<file path="src/rtl/accident_alarm_pkg.sv">
// Shared widths and helpers for the accident alarm block.
package accident_alarm_pkg;

  localparam int unsigned CNT_W = 4;
  localparam int unsigned POP_W = 3;

  // Number of set bits in a 4-bit sensor vector; 3 bits hold 0..4 without overflow.
  function automatic logic [POP_W-1:0] popcount4(input logic [3:0] v);
    popcount4 = POP_W'(v[0]) + POP_W'(v[1]) + POP_W'(v[2]) + POP_W'(v[3]);
  endfunction

endpackage

</file>
<file path="src/rtl/alarm_debounce.sv">
// Persistence filter for the alarm condition: saturating counter, alarm set/clear, trip pulse.
module alarm_debounce
  import accident_alarm_pkg::*;
#(
  parameter int unsigned DEBOUNCE_CYCLES = 3,
  parameter int unsigned LATCH           = 1
) (
  input  logic clk,
  input  logic rst_n,
  input  logic cond,
  input  logic ack,
  output logic o,
  output logic trip
);

  localparam logic [CNT_W-1:0] DEB = CNT_W'(DEBOUNCE_CYCLES);

  logic [CNT_W-1:0] cnt_q, cnt_d;
  logic             o_q, o_d;
  logic             trip_q, trip_d;

  // Counter saturates at DEB; alarm set on the edge the counter reaches DEB, set beats ack.
  always_comb begin
    cnt_d  = cnt_q;
    o_d    = o_q;
    trip_d = 1'b0;

    if (cond) begin
      if (cnt_q != DEB) cnt_d = cnt_q + CNT_W'(1);
    end else begin
      cnt_d = '0;
    end

    if (LATCH != 0) begin
      if (cond && (cnt_q == DEB - CNT_W'(1))) o_d = 1'b1;
      else if (ack && !cond)                  o_d = 1'b0;
    end else begin
      o_d = (cnt_d == DEB);
    end

    trip_d = o_d & ~o_q;
  end

  // State registers with synchronous active-low reset.
  always_ff @(posedge clk) begin
    if (!rst_n) begin
      cnt_q  <= '0;
      o_q    <= 1'b0;
      trip_q <= 1'b0;
    end else begin
      cnt_q  <= cnt_d;
      o_q    <= o_d;
      trip_q <= trip_d;
    end
  end

  assign o    = o_q;
  assign trip = trip_q;

endmodule

</file>
<file path="src/rtl/accident_alarm.sv">
// Accident alarm top: samples four crash sensors, counts active ones, debounces the threshold test.
module accident_alarm
  import accident_alarm_pkg::*;
#(
  parameter int unsigned THRESHOLD       = 2,
  parameter int unsigned DEBOUNCE_CYCLES = 3,
  parameter int unsigned LATCH           = 1
) (
  input  logic             clk,
  input  logic             rst_n,
  input  logic             a,
  input  logic             b,
  input  logic             c,
  input  logic             d,
  input  logic             ack,
  output logic             o,
  output logic             trip,
  output logic [POP_W-1:0] count
);

  logic [3:0] s_q, s_d;
  logic       cond_c;

  // Next sample is the raw sensor vector (s_q[3] = a ... s_q[0] = d).
  always_comb begin
    s_d = {a, b, c, d};
  end

  // Sensor sample registers.
  always_ff @(posedge clk) begin
    if (!rst_n) s_q <= '0;
    else        s_q <= s_d;
  end

  assign count  = popcount4(s_q);
  assign cond_c = (count >= POP_W'(THRESHOLD));

  alarm_debounce #(
    .DEBOUNCE_CYCLES (DEBOUNCE_CYCLES),
    .LATCH           (LATCH)
  ) u_debounce (
    .clk   (clk),
    .rst_n (rst_n),
    .cond  (cond_c),
    .ack   (ack),
    .o     (o),
    .trip  (trip)
  );

endmodule

</file>
<file path="config.mk">
export PLATFORM = ihp-sg13g2
export DESIGN_NAME = accident_alarm
export DESIGN_NICKNAME = d
export VERILOG_FILES = /design/src/rtl/accident_alarm_pkg.sv /design/src/rtl/alarm_debounce.sv /design/src/rtl/accident_alarm.sv
export SDC_FILE = /design/constraint.sdc
export NUM_CORES = 1
export LEC_CHECK = 0
export BUFFER_PORTS_ARGS = -buffer_cell sg13g2_buf_2
export CORE_AREA = 20 20 83 86
export DETAILED_ROUTE_END_ITERATION = 12
export DIE_AREA = 0 0 103 106
export HOLD_SLACK_MARGIN = 0.03
export PLACE_DENSITY = 0.48
export SYNTH_ARGS = -nofsm -noshare
export SYNTH_HDL_FRONTEND = slang
export SYNTH_SLANG_ARGS = --single-unit
</file>
<file path="constraint.sdc">
create_clock -name clk -period 1.5 [get_ports clk]
set_input_delay 0.15 -clock clk [delete_from_list [all_inputs] [get_ports clk]]
set_output_delay 0.15 -clock clk [all_outputs]
set_load 0.02 [all_outputs]
</file>
==> results of run 1 <==
==> final timing paths <==
kind,endpoint,startpoint,slack [ps]
worst min-delay path,s_q[2],b,140
worst min register to register,u_debounce.trip,u_debounce.o,310
worst max-delay path,count[1],s_q[2],430
worst max register to register,u_debounce.cnt_q[1],s_q[2],600
==> critical path, stage by stage, from the launching register on <==
cell and delay (ps):
dfrbpq_1 230, nand2_2 80, a221oi_1 200, nor2b_1 150, buf_2 110
==> final cells by class <==
class / instances / area [um^2] / share of cell area [%]
Sequential cell: 10 / 489.9 / 47.62
Multi-Input combinational cell: 33 / 323.0 / 31.39
Timing Repair Buffer: 11 / 99.79 / 9.700
Tie cell: 10 / 72.58 / 7.055
Clock buffer: 3 / 27.22 / 2.646
Inverter: 3 / 16.33 / 1.587
==> cell usage after synthesis <==
master	instances
a21oi_1	2
a221oi_1	1
and2_1	4
dfrbpq_1	10
inv_1	3
nand2_1	3
nand2_2	2
nand3_1	1
nand3b_1	2
nand4_1	1
nor2_1	6
nor2b_1	2
nor3_1	4
o21ai_1	1
tiehi	1
xnor2_1	2
xor2_1	2
==> power groups by stage <==
stage / logic (W) / registers (W) / clock network, W
floorplan: 0.0000213 / 0.000375 / 0
global route: 0.0000388 / 0.000369 / 0.000110
CTS: 0.0000349 / 0.000370 / 0.0000991
global placement: 0.0000346 / 0.000376 / 0
finish: 0.0000343 / 0.000370 / 0.0000927
detailed placement: 0.0000347 / 0.000376 / 0
==> metal layers <==
metal	track usage (%)	up-vias	part of all wire, %
Metal1	-	199	-
Metal2	4.598	130	59
Metal3	2.930	4	40
Metal4	0	0	1.0
Metal5	0	-	0
==> through the flow <==
step | area [um^2] | total power, W | util [%] | cells | setup WS, ps
floorplan | 901.8 | 0.0003963 | - | 56 | 649.9
global placement | 1002 | 0.0004105 | 26.54 | 67 | 610.3
detailed placement | 1002 | 0.0004107 | 26.54 | 67 | 597.5
CTS | 1029 | 0.0005037 | 27.26 | 70 | 400.5
global route | 1029 | 0.0005179 | 27.26 | 70 | 293.6
finish | 1029 | 0.0004971 | 27.26 | 70 | 429.6
==> registers in the layout, indices dropped and copies added (netlist names) <==
name and flops:
s_q 4, u_debounce.trip 1, u_debounce.o 1, u_debounce.cnt_q 4
==> kinds of logic after synthesis <==
logic type / synth area share, %
and+or+nand+nor: 26.68
DFF: 58.57
AOI/OAI and AO/OA: 4.989
xor gates and xnor gates: 6.941
buffers and inverters: 1.952
other: 0.8677
==> summary.log, run 1 <==
[outcome] result of the run finished clean
[critical_path] critical path class register to output pin
[clock_tree] Clk Latency, worst-skew pair 160 ps
[cells_and_area] fin nets 79
[global_route] antenna violations before repair 0
[routing] total number of vias 333
[synthesis] Netlist cell types 17
[floorplanning] tap cell count 0
[cells_and_area] highest-count cells in the layout ignoring fill and taps 14 x buf_2, 10 x dfrbpq_1, 10 x tiehi, 6 x nor2_1
[floorplanning] ports placed on the boundary 12
[power_and_ir_drop] net switching power 0.00007505 W
[synthesis] gate count of the mapped netlist 47
[timing] worst-margin pin slew 193.0 ps
[power_and_ir_drop] Flop pwr share 74.5%
[power_and_ir_drop] clock network fraction of total power 18.6%
[timing] Final setup viols 0
[timing] smallest hold slack 140.9 ps
[clock_tree] cts bufs inserted 3
[routing] sum of Metal3 wire segment lengths after detailed routing 503 um
[timing] setup TNS 0 ps
[clock_tree] root buffer cell buf_2
[synthesis] Synth Area per Inst 17.80 um^2
[timing] Final Critical Period 1070 ps
[cells_and_area] fraction of final layout cells sized beyond drive strength 1 22.86%
[timing] worst relative slew slack 92.30%
[synthesis] Warnings, synthesis 1
[synthesis] post-synthesis sequential area ratio 58.57%
[routing] wire length per cell 17.91 um
[timing] Max Fclk 934.2 MHz
[timing] final worst clock skew 3.978 ps
[timing] setup repair after global routing missed its margin no
[power_and_ir_drop] part of the total power dissipated in combinational logic 6.9%
[synthesis] biggest area contributors in the synthesized netlist dfrbpq_1 59%, nor2_1 5.2%, and2_1 4.3%, nor3_1 4.3%, xnor2_1 3.5%
[floorplanning] full die area 10920 um^2
[clock_tree] clock slew seen by the registers of the worst setup and hold paths 50 ps
[power_and_ir_drop] Switching Share 15.10%
[critical_path] type of destination of the critical path output pin
[clock_tree] buffer count from post-CTS setup fixing 0
[placement] detailed placer's ending HPWL 1032 um
[power_and_ir_drop] cell leakage power 170.4 nW
[hold_path] Hold WC Path Type input pin to register
[power_and_ir_drop] ratio of total power to cell area 483.2 nW/um^2
[placement] routability congestion estimate 0.4659
[critical_path] CP Data Required Time 1350 ps
[floorplanning] width of the die 103 um
[global_route] vias in the first global route 333
[routing] total length of routed wires 1254 um
[floorplanning] core area 3774 um^2
[global_route] maximum number of pins on one net before global-route repair 7
[floorplanning] effective utilization at floorplan 22.16%
[critical_path] arrival time at the worst endpoint 920 ps
[cells_and_area] commonest non-fill, non-tap cell in the layout buf_2
[clock_tree] number of buffers inserted for hold repair after clock tree synthesis 0
[cells_and_area] Ant. Diodes 0
[cells_and_area] fillers 274
[floorplanning] standard-cell row count 16
[power_and_ir_drop] internal power contribution 0.0004219 W
[critical_path] logic depth of the worst register-to-register path 4
[timing] max-fanout violation count 0
[routing] Final ANT Viol Nets 0
[critical_path] startpoint type of the worst setup path register
[clock_tree] number of levels in the clock H-tree 1
[clock_tree] post_cts resized 0
[floorplanning] die outline height 106 um
[power_and_ir_drop] worst voltage drop across the vdd grid 0.001359 V
[clock_tree] clock tree from TritonCTS done
[clock_tree] number of clock sinks 10
[flow_run] total of max-cap violations 0
[cells_and_area] post-synthesis to final-layout area growth 22.99%
[global_route] global-route wire length before repair 1965 um
[routing] 1st-iter DRT viols 36
[timing] Slew Limit Fails 0
[hold_path] Worst Hold Depth 2
[routing] WL Metal4 13 um
[global_route] overall track demand over capacity in global routing 1.821%
[global_route] GRT Residual Overflow 0
[synthesis] Synth area leader dfrbpq_1
[timing] post-route fraction of the period consumed by the critical path 71.36%
[routing] DRC violations left 0
[routing] drt first pass iters 3
[placement] IO Port Bufs 11
[routing] via density per instance 4.757
[synthesis] cell area after synthesis 836.4 um^2
[critical_path] highest fanout seen on the critical path 4
[synthesis] number of synthesized register bits 10
[routing] Metal2 routed wirelength after detailed routing 737 um
[timing] final hold violations 0
[synthesis] post-synth top area share 58.57%
[clock_tree] maximum buffer depth of the clock tree 2
(Power assumes the default switching activity.)
==> run 2: changes to the inputs <==
Clock period 1.5 ns to 1.02 ns, I/O delays scaled along.
==> run 2 against run 1 <==
  * Final cell count increased by 7.1%
  * Utilization increased by 1.3 points
  * Non-clock buffer count increased by 5
  * Largest power group unchanged
==> summary.log, run 2 (same netlist as run 1, synthesis figures left out) <==
[outcome] result of the run finished clean
[cells_and_area] fin nets 84
[global_route] overall track demand over capacity in global routing 1.792%
[critical_path] CP Data Required Time 920 ps
[routing] Final ANT Viol Nets 0
[hold_path] Hold WC Path Type input pin to register
[placement] detailed placer's ending HPWL 1033 um
[floorplanning] standard-cell row count 16
[placement] dpl ws 112.2 ps
[power_and_ir_drop] Design Power 0.0007370 W
[power_and_ir_drop] worst voltage drop across the vdd grid 0.005124 V
[timing] max-fanout violation count 0
[routing] drt first pass iters 2
[floorplanning] ports placed on the boundary 12
[power_and_ir_drop] ratio of total power to cell area 685.0 nW/um^2
[cells_and_area] fraction of final layout cells sized beyond drive strength 1 28.00%
[floorplanning] die outline height 106 um
[cells_and_area] commonest non-fill, non-tap cell in the layout buf_2
[critical_path] critical path class register to output pin
[critical_path] master of the slowest instance on the critical path dfrbpq_2
[placement] routability congestion estimate 0.4693
[routing] 1st-iter DRT viols 24
[global_route] vias in the first global route 367
[clock_tree] cts bufs inserted 3
[floorplanning] width of the die 103 um
[timing] setup TNS 0 ps
[routing] total number of vias 347
[clock_tree] Clk Latency, worst-skew pair 150 ps
[routing] DRC violations left 0
[cells_and_area] Ant. Diodes 0
[flow_run] total of max-cap violations 0
[timing] post-route fraction of the period consumed by the critical path 91.23%
[floorplanning] effective utilization at floorplan 22.16%
[clock_tree] root buffer cell buf_2
[global_route] GRT Residual Overflow 0
[clock_tree] number of clock sinks 10
[clock_tree] maximum buffer depth of the clock tree 2
[clock_tree] number of buffers inserted for hold repair after clock tree synthesis 0
[timing] final hold violations 0
[routing] total length of routed wires 1356 um
[routing] wire length per cell 18.08 um
[timing] worst relative slew slack 94.18%
[global_route] maximum number of pins on one net before global-route repair 7
[floorplanning] tap cell count 0
[placement] IO Port Bufs 11
[timing] worst-margin pin slew 146.0 ps
[timing] Max Fclk 1075 MHz
[cells_and_area] post-synthesis to final-layout area growth 28.63%
[global_route] antenna violations before repair 0
[power_and_ir_drop] internal power contribution 0.0006272 W
[cells_and_area] top flop regs s_q x4, u_debounce.cnt_q x4
[timing] Final setup viols 0
[clock_tree] number of levels in the clock H-tree 1
[routing] via density per instance 4.627
[power_and_ir_drop] clock network fraction of total power 18.0%
[global_route] global-route wire length before repair 1951 um
[critical_path] arrival time at the worst endpoint 830 ps
[power_and_ir_drop] cell leakage power 170.1 nW
[power_and_ir_drop] net switching power 0.0001096 W
[critical_path] type of destination of the critical path output pin
[timing] setup repair after global routing missed its margin yes
[power_and_ir_drop] part of the total power dissipated in combinational logic 7.6%
[critical_path] startpoint type of the worst setup path register
[critical_path] slowest cell delay on critical path 220 ps
[floorplanning] core area 3774 um^2
[floorplanning] full die area 10920 um^2
[clock_tree] clock slew seen by the registers of the worst setup and hold paths 50 ps
[timing] Slew Limit Fails 0
[power_and_ir_drop] Flop pwr share 74.4%
[clock_tree] clock tree from TritonCTS done
[timing] Setup WS post-layout 89.41 ps
[critical_path] highest fanout seen on the critical path 4
[critical_path] CP cell instances nand2_2, a221oi_1, nor2b_1, buf_2
[timing] final worst clock skew 0.2658 ps
[timing] Final Critical Period 930.6 ps
[power_and_ir_drop] Switching Share 14.88%
[cells_and_area] highest-count cells in the layout ignoring fill and taps 14 x buf_2, 10 x tiehi, 6 x dfrbpq_1, 5 x nor2_1, 5 x buf_1
-- run 2: repair_timing --
item,in CTS,in global routing
pin swaps,1,2
setup buffers,1,4
gates resized for setup,0,5
setup endpoints to repair,1,3
-- run 2: critical path: cells and delay by family (launching register included) --
| family | cells | cell delay, ps |
|---|---|---|
| DFF | 1 | 220 |
| and+or+nand+nor | 2 | 200 |
| AOI/OAI and AO/OA | 1 | 150 |
| buffers and inverters | 1 | 110 |
-- run 2: path summary, 6_finish.rpt --
kind / from / to / slack (ps) / cells past startpoint
setup / recovery: s_q[3] / count[1] / 90 / 4
setup reg to reg: s_q[3] / u_debounce.cnt_q[1] / 140 / 5
hold / removal: d / s_q[0] / 90 / 2
hold reg to reg: u_debounce.o / u_debounce.trip / 300 / 1
-- run 2: per-stage QoR --
| step | instance area [um^2] | utilization, % | instances | hold WS, ps |
|---|---|---|---|---|
| floorplan | 901.8 | - | 56 | 188.5 |
| global placement | 1002 | 26.54 | 67 | 258.3 |
| detailed placement | 1002 | 26.54 | 67 | 260.0 |
| CTS | 1036 | 27.45 | 71 | 85.27 |
| global route | 1076 | 28.51 | 75 | 75.77 |
| finish | 1076 | 28.51 | 75 | 94.82 |
-- run 2: per-layer routing --
metal / global-route usage [%] / wire (um) / vias up
Metal1: - / - / 208
Metal2: 4.000 / 783 / 139
Metal3: 3.259 / 573 / 0
Metal4: 0 / 0 / 0
Metal5: 0 / 0 / -
-- run 2: power groups by stage --
stage / Sequential, W / Clock (W) / Combinational [W]
2_1_floorplan: 0.000551 / 0 / 0.0000313
3_3_place_gp: 0.000553 / 0 / 0.0000510
3_5_place_dp: 0.000553 / 0 / 0.0000514
4_1_cts: 0.000544 / 0.000143 / 0.0000528
5_1_grt: 0.000548 / 0.000156 / 0.0000615
6_report: 0.000548 / 0.000133 / 0.0000561
-- run 2: final cells by class --
class	instances	area, um^2
Fill cell	266	2698
Multi-Input combinational cell	33	326.6
Sequential cell	10	497.1
Inverter	3	16.33
Clock buffer	3	27.22
Timing Repair Buffer	16	136.1
Tie cell	10	72.58
==> run 3: changes to the inputs <==
Settings changed: ABC_AREA set to 1, PLACE_DENSITY 0.48 to 0.49.
==> run 3 against run 2 <==
  * Routed wire length fell by 1.1%
  * Sequential cell count stayed put
  * Maximum frequency fell by 6.7%
  * Sequential power is essentially flat
  * Clock power is 3% higher
  * Worst setup slack worse by 67 ps
  * Non-clock buffer count decreased by 2
  * Critical endpoint is now count[0]
  * Largest power group unchanged
==> summary.log, run 3 <==
[outcome] result of the run finished clean
[clock_tree] clock slew seen by the registers of the worst setup and hold paths 50 ps
[power_and_ir_drop] worst voltage drop across the vdd grid 0.005113 V
[cells_and_area] fin nets 92
[clock_tree] number of levels in the clock H-tree 1
[synthesis] post-synthesis sequential area ratio 54.99%
[cells_and_area] top flop regs s_q x4, u_debounce.cnt_q x4
[cells_and_area] final core utilization 29.86%
[synthesis] Netlist cell types 15
[clock_tree] number of clock sinks 10
[placement] IO Port Bufs 11
[timing] Slew Limit Fails 0
[power_and_ir_drop] ratio of total power to cell area 662.0 nW/um^2
[timing] setup repair after global routing missed its margin yes
[power_and_ir_drop] cell leakage power 166.5 nW
[floorplanning] ports placed on the boundary 12
[timing] worst relative slew slack 94.67%
[floorplanning] standard-cell row count 16
[clock_tree] maximum buffer depth of the clock tree 2
[cells_and_area] Ant. Diodes 0
[synthesis] post-synthesis share of cell area spent on xor and xnor gates 3.259%
[timing] Max Fclk 1002 MHz
[synthesis] top_reg_cell synth dfrbpq_1
[routing] total number of vias 385
[synthesis] share of synthesized area spent on multiplexers 0%
[critical_path] startpoint type of the worst setup path register
[critical_path] CP cell instances inv_4, nand2_2, nand3_1, buf_1, nand2_1, xnor2_1, buf_2
[cells_and_area] highest-count cells in the layout ignoring fill and taps 14 x buf_2, 10 x inv_1, 10 x tiehi, 8 x nand2_1, 8 x dfrbpq_1
[cells_and_area] fraction of final layout cells sized beyond drive strength 1 34.94%
[routing] Final ANT Viol Nets 0
[cells_and_area] fillers 269
[synthesis] Synth Area per Inst 15.63 um^2
[routing] via density per instance 4.639
[timing] max-fanout violation count 0
[global_route] overall track demand over capacity in global routing 1.878%
[synthesis] Synth area leader dfrbpq_1
[floorplanning] core area 3774 um^2
[synthesis] biggest area contributors in the synthesized netlist dfrbpq_1 55%, nand2_1 8.1%, inv_1 6.1%, nand2_2 4.9%, a21oi_1 4.1%
[hold_path] hold path start d
[hold_path] Hold WC Path Type input pin to register
[flow_run] total of max-cap violations 0
[routing] total length of routed wires 1341 um
[floorplanning] die outline height 106 um
[global_route] vias in the first global route 394
[floorplanning] width of the die 103 um
[critical_path] reg-to-reg critical path startpoint s_q[0]
[clock_tree] Clk Latency, worst-skew pair 160 ps
[critical_path] highest fanout seen on the critical path 3
[placement] detailed placer's ending HPWL 1095 um
[global_route] antenna violations before repair 0
[critical_path] critical path class register to output pin
[synthesis] Warnings, synthesis 1
[cells_and_area] post-synthesis to final-layout area growth 26.48%
[critical_path] type of destination of the critical path output pin
[timing] Final Critical Period 997.9 ps
[critical_path] slowest cell delay on critical path 210 ps
[routing] drt first pass iters 4
[critical_path] master of the slowest instance on the critical path dfrbpq_2
[clock_tree] clock tree from TritonCTS done
[floorplanning] full die area 10920 um^2
[synthesis] gate count of the mapped netlist 57
[synthesis] most frequent cells after synthesis 10 x dfrbpq_1, 10 x inv_1, 10 x nand2_1, 5 x nor2_1
[timing] smallest hold slack 86.01 ps
[timing] final worst clock skew 3.716 ps
[critical_path] Critical Path Start s_q[1]
[timing] worst-margin pin slew 133.6 ps
[timing] Final setup viols 0
[critical_path] CP Data Required Time 920 ps
[routing] DRC violations left 0
[global_route] maximum number of pins on one net before global-route repair 7
[synthesis] combinational family with the most area after synthesis simple AND/OR/NAND/NOR gates
[synthesis] number of synthesized register bits 10
[timing] post-route fraction of the period consumed by the critical path 97.83%
[synthesis] post-synth top area share 54.99%
[global_route] GRT Residual Overflow 0
[global_route] global-route wire length before repair 2138 um
[timing] final hold violations 0
[floorplanning] effective utilization at floorplan 23.61%
[clock_tree] root buffer cell buf_2
[routing] wire length per cell 16.16 um
[synthesis] synthesized-area fraction occupied by and/or/nand/nor cells 26.88%
[routing] 1st-iter DRT viols 9
[synthesis] cell area after synthesis 890.9 um^2
[floorplanning] tap cell count 0
[timing] setup TNS 0 ps
[cells_and_area] commonest non-fill, non-tap cell in the layout buf_2
[placement] routability congestion estimate 0.4798
[clock_tree] cts bufs inserted 3
[critical_path] arrival time at the worst endpoint 900 ps
[synthesis] Compound-Gate Fraction of Synth Area 6.721%
-- run 3: where the power goes --
group / internal (W) / switching (W)
combinational: 0.0000258 / 0.0000377
sequential: 0.000541 / 0.00000504
clock: 0.0000585 / 0.0000781
total: 0.000625 / 0.000121
-- run 3: critical path, delay by kind of cell (launching register included) --
kind                      cells  cell delay (ps)
and+or+nand+nor               3              210
buffers and inverters         3              240
xor gates and xnor gates      1               90
DFF                           1              210
-- run 3: kinds of logic (layout without fill, tap and decap cells) --
logic type,after synthesis,after routing
and+or+nand+nor,27,27
buffers and inverters,11,28
AOI/OAI and AO/OA,6,6
other,1,10
xor gates and xnor gates,2,2
DFF,10,10
-- run 3: worst paths after layout --
kind                            slack (ps)  cells after the start         endpoint
worst max-delay path                    20                      7         count[0]
worst min-delay path                    90                      3           s_q[0]
worst max register to register          30                      8  u_debounce.trip
worst min register to register         300                      1  u_debounce.trip
-- run 3: final cells by class --
class,count,area [um^2],share of cell area (%)
Clock buffer,3,27.22,2.415
Inverter,11,65.32,5.797
Multi-Input combinational cell,35,346.5,30.76
Sequential cell,10,493.5,43.80
Tie cell,10,72.58,6.441
Timing Repair Buffer,14,121.6,10.79
-- run 3: stage by stage --
| step | cells | area, um^2 | power (W) | setup WS, ps |
|---|---|---|---|---|
| after global placement | 77 | 1056 | 0.0006110 | 123.6 |
| final | 83 | 1127 | 0.0007459 | 22.13 |
| after detailed placement | 77 | 1056 | 0.0006121 | 95.12 |
| after CTS | 81 | 1092 | 0.0007489 | 4.960 |
| after global routing | 83 | 1127 | 0.0007731 | -79.40 |
| after floorplan | 66 | 956.2 | 0.0005890 | 57.39 |
-- run 3: routing by layer --
metal	share of wire [%]	global-route usage [%]	wire (um)
Metal5	0	0	0
Metal3	40	2.666	537
Metal2	59	5.241	792
Metal4	0.89	0	12
-- run 3: what timing repair did --
action,in CTS,in global routing
pin swaps,1,4
hold buffers,0,0
setup buffers,1,3
endpoints found under the setup margin,2,7
gates resized for setup,1,6
